## src/rtl/code_patch_pkg.sv

```systemverilog
// Shared types and sizing for the code patch loader.
package code_patch_pkg;

  localparam int ENTRY_W     = 22;
  localparam int ADDR_W      = 13;
  localparam int DATA_W      = ENTRY_W - ADDR_W;
  localparam int NUM_ENTRIES = 3;

  typedef enum logic [1:0] {
    ST_IDLE    = 2'd0,
    ST_SHIFT   = 2'd1,
    ST_PRESENT = 2'd2,
    ST_DONE    = 2'd3
  } state_e;

  typedef struct packed {
    logic [ADDR_W-1:0] addr;
    logic [DATA_W-1:0] data;
  } patch_entry_t;

endpackage

```

## src/rtl/code_patch_shreg.sv

```systemverilog
// Serial-to-parallel shifter, MSB first, with bit counter and full flag.
// Once full, the register freezes until cleared so the assembled word can be
// presented straight from it.
module code_patch_shreg #(
  parameter int ENTRY_W = code_patch_pkg::ENTRY_W
) (
  input  logic               clk_i,
  input  logic               rst_i,
  input  logic               clr_i,
  input  logic               shift_en_i,
  input  logic               bit_i,
  output logic [ENTRY_W-1:0] data_o,
  output logic               last_o,
  output logic               full_o
);

  localparam int CNT_W = $clog2(ENTRY_W);
  localparam logic [CNT_W-1:0] CNT_LAST = CNT_W'(ENTRY_W - 1);

  logic [ENTRY_W-1:0] data_q, data_d;
  logic [CNT_W-1:0]   cnt_q, cnt_d;
  logic               full_q, full_d;
  logic               shift_ok;

  assign shift_ok = shift_en_i & ~full_q & ~clr_i;
  assign last_o   = shift_ok & (cnt_q == CNT_LAST);
  assign data_o   = data_q;
  assign full_o   = full_q;

  // Next-state: clear wins, otherwise shift one bit and count it.
  always_comb begin
    data_d = data_q;
    cnt_d  = cnt_q;
    full_d = full_q;
    if (clr_i) begin
      data_d = '0;
      cnt_d  = '0;
      full_d = 1'b0;
    end else if (shift_ok) begin
      data_d = {data_q[ENTRY_W-2:0], bit_i};
      if (cnt_q == CNT_LAST) begin
        cnt_d  = '0;
        full_d = 1'b1;
      end else begin
        cnt_d = cnt_q + 1'b1;
      end
    end
  end

  // State registers with synchronous reset.
  always_ff @(posedge clk_i) begin
    if (rst_i) begin
      data_q <= '0;
      cnt_q  <= '0;
      full_q <= 1'b0;
    end else begin
      data_q <= data_d;
      cnt_q  <= cnt_d;
      full_q <= full_d;
    end
  end

endmodule

```

## src/rtl/code_patch_loader.sv

```systemverilog
// Loads NUM_ENTRIES serial patch entries and hands each to the patch core
// through a valid/ready handshake.
//
// state      | meaning
// IDLE       | waiting for load enable; shifter held clear
// SHIFT      | collecting serial bits of entry idx
// PRESENT    | entry idx on entry_o, waiting for ready
// DONE       | all entries accepted; held until enable drops
module code_patch_loader #(
  parameter int ENTRY_W     = code_patch_pkg::ENTRY_W,
  parameter int ADDR_W      = code_patch_pkg::ADDR_W,
  parameter int NUM_ENTRIES = code_patch_pkg::NUM_ENTRIES
) (
  input  logic               clk_i,
  input  logic               rst_i,
  input  logic               cfg_pat_gen_i,
  input  logic               si_data_i,
  input  logic               si_valid_i,
  input  logic               entry_ready_i,
  output logic [ENTRY_W-1:0] entry_o,
  output logic [1:0]         entry_idx_o,
  output logic               entry_valid_o,
  output logic               load_done_o,
  output logic               overrun_o
);

  import code_patch_pkg::*;

  localparam int LDR_DATA_W = ENTRY_W - ADDR_W;
  localparam logic [1:0] IDX_LAST = 2'(NUM_ENTRIES - 1);

  state_e             state_q;
  logic [1:0]         idx_q;
  logic               valid_q;
  logic               done_q;
  logic               ovr_q;

  logic               shift_en;
  logic               accept;
  logic               shreg_clr;
  logic               shreg_last;
  logic               shreg_full;
  logic [ENTRY_W-1:0] shreg_data;

  assign shift_en  = cfg_pat_gen_i & (state_q == ST_SHIFT) & si_valid_i;
  assign accept    = (state_q == ST_PRESENT) & valid_q & entry_ready_i;
  // Clearing on accept means bits dropped during PRESENT never leak into
  // the next entry; clearing in IDLE guarantees each load starts at bit 0.
  assign shreg_clr = ~cfg_pat_gen_i | (state_q == ST_IDLE) | accept;

  code_patch_shreg #(
    .ENTRY_W (ENTRY_W)
  ) u_shreg (
    .clk_i      (clk_i),
    .rst_i      (rst_i),
    .clr_i      (shreg_clr),
    .shift_en_i (shift_en),
    .bit_i      (si_data_i),
    .data_o     (shreg_data),
    .last_o     (shreg_last),
    .full_o     (shreg_full)
  );

  // The shifter freezes when full, so it doubles as the presented entry.
  assign entry_o       = {shreg_data[ENTRY_W-1 -: ADDR_W], shreg_data[LDR_DATA_W-1:0]};
  assign entry_idx_o   = idx_q;
  assign entry_valid_o = valid_q & shreg_full;
  assign load_done_o   = done_q;
  assign overrun_o     = ovr_q;

  // Load sequencing FSM with registered handshake and status flags.
  always_ff @(posedge clk_i) begin
    if (rst_i) begin
      state_q <= ST_IDLE;
      idx_q   <= '0;
      valid_q <= 1'b0;
      done_q  <= 1'b0;
      ovr_q   <= 1'b0;
    end else begin
      if (state_q == ST_PRESENT && si_valid_i) begin
        ovr_q <= 1'b1;
      end
      if (!cfg_pat_gen_i) begin
        state_q <= ST_IDLE;
        idx_q   <= '0;
        valid_q <= 1'b0;
        done_q  <= 1'b0;
      end else begin
        case (state_q)
          ST_IDLE: begin
            state_q <= ST_SHIFT;
            idx_q   <= '0;
          end
          ST_SHIFT: begin
            if (shreg_last) begin
              state_q <= ST_PRESENT;
              valid_q <= 1'b1;
            end
          end
          ST_PRESENT: begin
            if (accept) begin
              valid_q <= 1'b0;
              if (idx_q == IDX_LAST) begin
                state_q <= ST_DONE;
                done_q  <= 1'b1;
              end else begin
                idx_q   <= idx_q + 1'b1;
                state_q <= ST_SHIFT;
              end
            end
          end
          ST_DONE: begin
            state_q <= ST_DONE;
          end
          default: begin
            state_q <= ST_IDLE;
          end
        endcase
      end
    end
  end

endmodule

```

## config.mk

```make
export PLATFORM = ihp-sg13g2
export DESIGN_NAME = code_patch_loader
export DESIGN_NICKNAME = d
export VERILOG_FILES = /design/src/rtl/code_patch_pkg.sv /design/src/rtl/code_patch_shreg.sv /design/src/rtl/code_patch_loader.sv
export SDC_FILE = /design/constraint.sdc
export NUM_CORES = 1
export LEC_CHECK = 0
export BUFFER_PORTS_ARGS = -buffer_cell sg13g2_buf_2
export CORE_MARGIN = 20
export CORE_UTILIZATION = 40
export DETAILED_ROUTE_END_ITERATION = 16
export PLACE_DENSITY_LB_ADDON = 0.3
export SLEW_MARGIN = 20
export SYNTH_ARGS = -nofsm -noshare
export SYNTH_HDL_FRONTEND = slang
export SYNTH_SLANG_ARGS = --single-unit
```

## constraint.sdc

```tcl
create_clock -name clk_i -period 1.74 [get_ports clk_i]
set_input_delay 0.261 -clock clk_i [delete_from_list [all_inputs] [get_ports clk_i]]
set_output_delay 0.261 -clock clk_i [all_outputs]
set_load 0.02 [all_outputs]
```

==> flow_metrics.py, run 1 <==
metrics = {
    "finish": {
        "areaGrowthSynthToFinish_pct": 23.6,
        "antennaDiodeCount": 0,
        "instances_no_fill": 255,
        "final_layout_size_suffix_gt1_share_pct": 16.9,
        "fin_nets": 258,
    },
    "timing": {
        "fin_hold_ws_ns": 0.156,
        "setup_ws_ns": 0.578,
        "max_slew_margin_pct": 91.4,
        "post-route-period-util_pct": 66.8,
        "setup_tns_ns": 0,
        "hold_violations": 0,
        "fmax_mhz": 860,
        "fin_skew_ns": 0.00460,
        "fanout_violations": 0,
        "period_needed_ns": 1.16,
        "slew_viol_final": 0,
        "setup_viol_count_final": 0,
        "rsz0062_at_grt": "false",
        "worstMarginPinSlew_ns": 0.217,
    },
    "critical_path": {
        "crit_fanout": 8,
        "start_kind": "flip-flop",
        "arrival_ns": 1.23,
        "end_kind": "flip-flop",
        "cp.required_ns": 1.81,
        "path_class": "reg -> reg",
    },
    "floorplanning": {
        "io_pins": 33,
        "core_sq_mm": 0.00674,
        "dieArea_sq_mm": 0.0157,
        "tapCellCount": 0,
        "placementRows": 21,
        "die_width_microns": 125,
        "start_util_pct": 43.1,
        "die_h_microns": 125,
    },
    "power": {
        "p_seq_share_pct": 72.4,
        "switching_power_uw": 210,
        "comb_power_share_pct": 2.0,
        "vdd_drop_max_uv": 4500,
        "pwr-share-clk_pct": 25.6,
        "p_leak_uw": 0.205,
        "p_int_uw": 1290,
        "powerDensity_mw_per_mm2": 418,
        "p_sw_share_pct": 14.0,
    },
    "yosys": {
        "syn_avg_cell_area_sq_um": 16.6,
        "syn_area_sq_mm": 0.00291,
        "yosysWarnings": 1,
        "synthTopCellsByArea": "dfrbpq_1 (59%), nand2_1 (12%), a21oi_1 (11%), buf_1 (2.0%), nor2_1 (1.7%)",
        "synth_seq_cells": 35,
        "synth.top_cell.area_share_pct": 59.0,
        "synth_area_leader_cell": "dfrbpq_1",
        "ys_seq_area_share_pct": 59.0,
        "synth_common_cells": "nand2_1 (47), a21oi_1 (35), dfrbpq_1 (35)",
        "ys.flop_type": "dfrbpq_1",
        "synth.distinct_cells": 24,
        "synth_cells": 175,
        "yosys.cell_count.top_type": "nand2_1",
    },
    "clock_tree": {
        "clockRootBuffer": "buf_4",
        "cts_buffer_depth": 2,
        "cts_buffers": 9,
        "path_clk_slew_ns": 0.04,
        "h-tree-depth": 3,
        "cts_hold_buffers": 0,
        "clock_latency_ns": 0.23,
        "cts.sinks": 35,
        "cts_tree": "done",
        "cts_resized": 0,
        "cts_setup_buffers": 0,
    },
    "run_status": {
        "status": "completed",
    },
    "routing": {
        "vias_per_cell": 5.03,
        "drt_iter0_markers": 41,
        "route.detailed.drc": 0,
        "wl_per_cell_microns": 18.9,
        "drtPass1Iterations": 4,
        "vias": 1282,
        "ant_nets": 0,
        "wl_microns": 4810,
    },
    "global_routing": {
        "grt_pass1_vias": 1306,
        "antenna_found_initial": 0,
        "grt_pass1_wl_microns": 7870,
        "grt_usage_pct": 4.65,
        "grt-ovfl-total": 0,
        "grt_max_degree": 9,
    },
    "job": {
        "drv_cap": 0,
    },
    "placement": {
        "place_ws_ns": 0.499,
        "dp_cells": 241,
        "dpl.hpwl_microns": 3700,
        "gp_congestion": 0.483,
        "port_buffers": 32,
    },
    "worst_hold_path": {
        "hold_class": "in -> reg",
    },
}
==> through the flow <==
stage / power, uW / utilization [%] / instance area, sq um
2_1_floorplan: 1120 / - / 3150
3_3_place_gp: 1130 / 50.9 / 3430
3_5_place_dp: 1130 / 50.9 / 3430
4_1_cts: 1520 / 53.3 / 3590
5_1_grt: 1550 / 53.3 / 3590
6_report: 1500 / 53.3 / 3590
==> per-layer routing <==
layer	routed length [microns]	share of wire [%]	up-vias	global-route usage, %
Metal5	0	0	-	0
Metal4	50	1.0	0	0
Metal3	1960	41	17	6.80
Metal2	2800	58	535	12.5
Metal1	-	-	730	-
==> power groups by stage <==
stage	logic [uW]	clock network [uW]	registers, uW
floorplan	22.3	0	1100
global placement	29.0	0	1100
detailed placement	29.7	0	1100
CTS	29.6	400	1090
global route	34.9	434	1090
finish	30.4	385	1090
==> sequential cells by signal, indices dropped and copies added (netlist names) <==
name,cells
valid_q,1
u_shreg.data_o,22
u_shreg.cnt_q,5
state_q,2
load_done_o,1
overrun_o,1
entry_idx_o,2
u_shreg.full_o,1
==> final cells by class <==
type,count,area (sq um)
Timing Repair Buffer,41,363
Inverter,8,43.5
Clock inverter,5,27.2
Multi-Input combinational cell,122,1060
Tie cell,35,254
Clock buffer,9,131
Sequential cell,35,1710
Fill cell,408,3150
==> kinds of logic after synthesis <==
| kind of cell | after synthesis | share of synthesized area [%] |
|---|---|---|
| AOI/OAI and AO/OA | 39 | 12.5 |
| and+or+nand+nor | 80 | 22.3 |
| buffers and inverters | 17 | 4.31 |
| xor gates and xnor gates | 2 | 0.999 |
| other | 1 | 0.250 |
| muxes | 1 | 0.624 |
| DFF | 35 | 59.0 |
==> cells in the final DEF, fill, tap and decap left out, types with 3 or more instances in the layout <==
| cell type | n |
|---|---|
| buf_4 | 10 |
| buf_1 | 8 |
| inv_1 | 13 |
| nand2b_1 | 5 |
| nor3_1 | 3 |
| dfrbpq_1 | 35 |
| tiehi | 35 |
| nor4_1 | 3 |
| a21oi_1 | 35 |
| buf_2 | 32 |
| nor2_1 | 7 |
| nand3_1 | 3 |
| nand2_1 | 47 |
==> worst max-delay path: stages (launching register included) <==
cell and delay, ns:
dfrbpq_1 0.24, nand3b_1 0.20, nor2_2 0.13, nand4_1 0.23
a221oi_1 0.22
==> worst paths after layout <==
check | startpoint | end | slack, ns | cells past startpoint
worst max-delay path | state_q[1] | valid_q | 0.58 | 4
worst min-delay path | rst_i | overrun_o | 0.16 | 2
worst max register to register | state_q[1] | valid_q | 0.58 | 4
worst min register to register | overrun_o | overrun_o | 0.28 | 2
Note: power is estimated with default switching activity, not from simulation.
==> inputs of run 2 (changes only) <==
==> constraint.sdc (replaced) <==
create_clock -name clk_i -period 0.95 [get_ports clk_i]
set_input_delay 0.1425 -clock clk_i [delete_from_list [all_inputs] [get_ports clk_i]]
set_output_delay 0.1425 -clock clk_i [all_outputs]
set_load 0.02 [all_outputs]
==> flow_metrics.py, run 2 (synthesis gave the netlist of run 1 again) <==
metrics = {
    "clock_tree": {
        "h-tree-depth": 3,
        "path_clk_slew_ns": 0.04,
        "clockRootBuffer": "buf_4",
        "cts_tree": "done",
        "cts_buffer_depth": 2,
        "clock_latency_ns": 0.22,
        "cts.sinks": 35,
        "cts_hold_buffers": 0,
        "cts_buffers": 9,
    },
    "finish": {
        "multi_input_area_sq_mm": 0.00108,
        "finalInstanceArea_sq_mm": 0.00376,
        "fin_nets": 269,
        "regArea_sq_mm": 0.00172,
        "final_cell_mix": "nand2_1 (47), buf_2 (40), tiehi (35)",
        "areaGrowthSynthToFinish_pct": 29.5,
        "instances_no_fill": 266,
        "final_common_cell": "nand2_1",
        "fillers": 389,
        "largest_reg_flops": 22,
        "final_layout_size_suffix_gt1_share_pct": 21.8,
        "antennaDiodeCount": 0,
    },
    "timing": {
        "fanout_violations": 0,
        "setup_tns_ns": 0,
        "fmax_mhz": 1110,
        "fin_skew_ns": 0.00358,
        "slew_viol_final": 0,
        "max_slew_margin_pct": 92.3,
        "post-route-period-util_pct": 94.7,
        "setup_viol_count_final": 0,
        "period_needed_ns": 0.900,
        "rsz0062_at_grt": "true",
        "worstMarginPinSlew_ns": 0.193,
        "hold_violations": 0,
    },
    "power": {
        "p_leak_uw": 0.199,
        "vdd_drop_max_uv": 4750,
        "p_sw_share_pct": 14.2,
        "switching_power_uw": 395,
        "comb_power_share_pct": 2.5,
        "powerDensity_mw_per_mm2": 737,
        "p_seq_share_pct": 71.9,
        "power_uw": 2770,
        "p_int_uw": 2380,
        "pwr-share-clk_pct": 25.7,
    },
    "routing": {
        "wl_per_cell_microns": 18.5,
        "drtPass1Iterations": 4,
        "vias": 1323,
        "wl_microns": 4930,
        "route.detailed.drc": 0,
        "drt_iter0_markers": 70,
        "ant_nets": 0,
        "vias_per_cell": 4.97,
    },
    "floorplanning": {
        "die_h_microns": 125,
        "io_pins": 33,
        "placementRows": 21,
        "dieArea_sq_mm": 0.0157,
        "tapCellCount": 0,
        "start_util_pct": 43.1,
        "die_width_microns": 125,
        "core_sq_mm": 0.00674,
    },
    "global_routing": {
        "grt_pass1_vias": 1388,
        "grt_pass1_wl_microns": 8180,
        "grt_max_degree": 9,
        "antenna_found_initial": 0,
        "grt_usage_pct": 4.80,
        "grt-ovfl-total": 0,
    },
    "critical_path": {
        "r2r-start": "state_q[0]",
        "path_class": "reg -> reg",
        "start_kind": "flip-flop",
        "end_kind": "flip-flop",
        "crit_fanout": 3,
        "arrival_ns": 1.00,
        "crit_start": "state_q[0]",
        "cp.required_ns": 1.05,
    },
    "placement": {
        "gp_congestion": 0.489,
        "placed_area_sq_mm": 0.00356,
        "dpl.hpwl_microns": 3880,
        "port_buffers": 32,
        "dp_cells": 251,
    },
    "worst_hold_path": {
        "hold_class": "in -> reg",
        "worstHoldStart": "rst_i",
    },
    "job": {
        "drv_cap": 0,
    },
    "run_status": {
        "status": "completed",
    },
}
==> run 2: worst max-delay path, cell delays in order, from the launching register on <==
cell	delay, ns
dfrbpq_2	0.19
nand3b_1	0.14
nor2_2	0.11
nand4_1	0.14
buf_1	0.12
a21oi_1	0.07
==> run 2: layer usage <==
layer   vias up  wire length [microns]  global-route usage (%)
Metal5        -                      0                       0
Metal4        0                     94                       0
Metal3       15                   2010                    6.87
Metal1      757                      -                       -
Metal2      551                   2820                    13.1
==> run 2: per-stage QoR <==
stage | utilization (%) | setup slack [ns] | hold WS (ns)
after floorplan | - | -0.0114 | 0.198
after global placement | 52.8 | 0.0433 | 0.266
after detailed placement | 52.8 | 0.0158 | 0.269
after CTS | 55.2 | 0.00926 | 0.0241
after global routing | 55.8 | -0.0328 | 0.0124
final | 55.8 | 0.0501 | 0.0369
==> run 2: repair_timing <==
item,4_1_cts,5_1_grt
gates resized for setup,0,10
hold endpoints to repair,0,0
setup buffers,0,1
endpoints found under the setup margin,0,31
==> run 2: layout make-up <==
class,instances,share of cell area [%]
clock buffer,9,3.47
clock inverter,5,0.723
inverter,8,1.16
multi-input combinational,122,28.6
sequential,35,45.6
tie,35,6.75
timing repair buffer,52,13.7
==> run 2: power groups by stage <==
stage          Clock, uW  Sequential (uW)  Combinational (uW)
2_1_floorplan          0             2020                40.7
3_3_place_gp           0             2020                62.4
3_5_place_dp           0             2020                62.8
4_1_cts              742             1990                63.1
5_1_grt              799             1990                77.8
6_report             712             1990                68.1
==> run 2: path summary, 6_finish.rpt <==
path                                  endpoint  cells after the start  slack, ns
worst max register to register  u_shreg.full_o                      5       0.05
worst min register to register       overrun_o                      2       0.28
worst min-delay path                 overrun_o                      2       0.04
worst max-delay path            u_shreg.full_o                      5       0.05
==> inputs of run 3 (changes only) <==
--- a/config.mk
+++ b/config.mk
@@ -9,7 +9,8 @@
 export CORE_MARGIN = 20
 export CORE_UTILIZATION = 40
 export DETAILED_ROUTE_END_ITERATION = 16
-export PLACE_DENSITY_LB_ADDON = 0.3
+export PLACE_DENSITY = 0.73
+export SKIP_LAST_GASP = 1
 export SLEW_MARGIN = 20
 export SYNTH_ARGS = -nofsm -noshare
 export SYNTH_HDL_FRONTEND = slang
==> flow_metrics.py, run 3 (synthesis gave the netlist of run 1 again) <==
metrics = {
    "routing": {
        "ant_nets": 0,
        "vias": 1369,
        "wl_microns": 5320,
        "dr_wl_metal4_microns": 52,
        "wl_metal2_microns": 3130,
        "vias_per_cell": 5.11,
        "drt_iter0_markers": 99,
        "drtPass1Iterations": 4,
        "routed-wl-metal3_microns": 2140,
        "route.detailed.drc": 0,
        "wl_per_cell_microns": 19.9,
    },
    "floorplanning": {
        "start_util_pct": 43.1,
        "dieArea_sq_mm": 0.0157,
        "die_h_microns": 125,
        "tapCellCount": 0,
        "die_width_microns": 125,
        "core_sq_mm": 0.00674,
        "placementRows": 21,
        "io_pins": 33,
    },
    "worst_hold_path": {
        "worstHoldStart": "rst_i",
        "hold_class": "in -> reg",
        "holdPathStages": 2,
        "min_to": "overrun_o",
    },
    "timing": {
        "hold_violations": 0,
        "slew_viol_final": 0,
        "rsz0062_at_grt": "true",
        "post-route-period-util_pct": 102,
        "setup_ws_ns": -0.0220,
        "fanout_violations": 0,
        "fin_skew_ns": 0.00629,
        "fin_hold_ws_ns": 0.0425,
        "setup_tns_ns": -0.0282,
        "max_slew_margin_pct": 93.3,
        "setup_viol_count_final": 2,
        "fmax_mhz": 1030,
        "period_needed_ns": 0.972,
        "worstMarginPinSlew_ns": 0.168,
    },
    "power": {
        "vdd_drop_max_uv": 4310,
        "powerDensity_mw_per_mm2": 716,
        "p_leak_uw": 0.195,
    },
    "global_routing": {
        "grt_max_degree": 9,
        "antenna_found_initial": 0,
        "grt_usage_pct": 4.97,
        "grt-ovfl-total": 0,
        "grt_pass1_wl_microns": 8420,
        "grt_pass1_vias": 1386,
    },
    "finish": {
        "instances_no_fill": 268,
        "areaGrowthSynthToFinish_pct": 33.6,
        "final_cell_mix": "nand2_1 (43), tiehi (35), buf_2 (34)",
        "largest_reg_flops": 22,
        "fin_util_pct": 57.6,
        "final_layout_size_suffix_gt1_share_pct": 26.1,
        "fillers": 381,
        "fin_nets": 271,
        "regArea_sq_mm": 0.00172,
        "final_common_cell": "nand2_1",
        "antennaDiodeCount": 0,
        "multi_input_area_sq_mm": 0.00111,
    },
    "critical_path": {
        "start_kind": "flip-flop",
        "crit_fanout": 4,
        "crit_family": "simple AND/OR/NAND/NOR gates",
        "worst_path_max_delay_cell": "dfrbpq_2",
        "path_class": "reg -> reg",
        "cpPeakStageDelay_ns": 0.19,
        "r2r_end": "u_shreg.cnt_q[2]",
        "r2r-start": "state_q[1]",
        "end_kind": "flip-flop",
        "worst-path-buf-inv": 2,
        "cpMostUsedCell": "or3_1",
        "ff2ff_path_depth": 6,
        "crit_chain": "nand3b_1, buf_4, buf_1, or3_1, or3_1, a21oi_1",
        "cp.required_ns": 1.04,
        "arrival_ns": 1.07,
        "reg2reg_slack_ns": -0.02,
    },
    "clock_tree": {
        "cts_buffers": 9,
        "cts_buffer_depth": 2,
        "clockRootBuffer": "buf_4",
        "clock_latency_ns": 0.22,
        "cts.sinks": 35,
        "h-tree-depth": 3,
        "cts_tree": "done",
        "path_clk_slew_ns": 0.04,
        "cts_hold_buffers": 0,
    },
    "placement": {
        "port_buffers": 32,
        "dp_cells": 249,
        "dpl.hpwl_microns": 4070,
        "place_ws_ns": -0.0334,
        "gp_congestion": 0.491,
    },
    "run_status": {
        "violations": "setup timing",
        "status": "finished, violations left",
    },
    "job": {
        "drv_cap": 0,
    },
}
[run 3: cell types whose count changed in the layout (fill, tap and decap cells not counted)]
cell / change
dfrbpq_2: +1
a21oi_1: -4
nand2_2: +4
buf_4: +6
buf_2: -6
a21oi_2: +4
or2_1: -1
dfrbpq_1: -1
or2_2: +1
nand2_1: -4
buf_8: +2
[run 3: power breakdown]
group,switching (uW),total (uW),internal (uW)
combinational,47.6,78.8,31.1
clock,344,707,362
sequential,1.40,1990,1990
total,393,2780,2390
[run 3: what timing repair did]
action                     CTS  global route
setup buffers                1             4
resized for setup            5            22
setup endpoints to repair    7            28
pin swaps                    3             6
[run 3: worst register-to-register path, delay by kind of cell, from the launching register on]
kind | cells | stage delay [ns]
AOI/OAI and AO/OA | 1 | 0.07
and+or+nand+nor | 3 | 0.43
buffers and inverters | 2 | 0.16
DFF | 1 | 0.19
[run 3: how the worst max path moves through the flow]
stage	start	end	slack, ns	cells after the start
after floorplan	state_q[0]	valid_q	-0.01	5
after global placement	si_valid_i	u_shreg.full_o	0.02	6
after detailed placement	si_valid_i	u_shreg.data_o[20]	-0.03	7
after CTS	state_q[1]	u_shreg.cnt_q[2]	-0.02	5
after global routing	state_q[1]	u_shreg.cnt_q[2]	-0.07	6
final	state_q[1]	u_shreg.cnt_q[2]	-0.02	6
[run 3: stage by stage]
stage | total power [uW] | area (sq um)
after CTS | 2780 | 3730
after global placement | 2080 | 3540
after detailed placement | 2080 | 3540
final | 2780 | 3880
after floorplan | 2060 | 3150
after global routing | 2870 | 3880
[run 3: per-layer routing]
| metal | part of all wire (%) | vias up | global-route usage [%] |
|---|---|---|---|
| Metal1 | - | 759 | - |
| Metal2 | 59 | 590 | 13.8 |
| Metal3 | 40 | 20 | 6.92 |
| Metal4 | 0.98 | 0 | 0 |
| Metal5 | 0 | - | 0 |
[run 3: layout make-up]
type                            count  share of cell area, %
Clock buffer                        9                   3.36
Clock inverter                      5                  0.701
Inverter                            8                   1.12
Multi-Input combinational cell    122                   28.7
Sequential cell                    35                   44.3
Tie cell                           35                   6.54
Timing Repair Buffer               54                   15.3
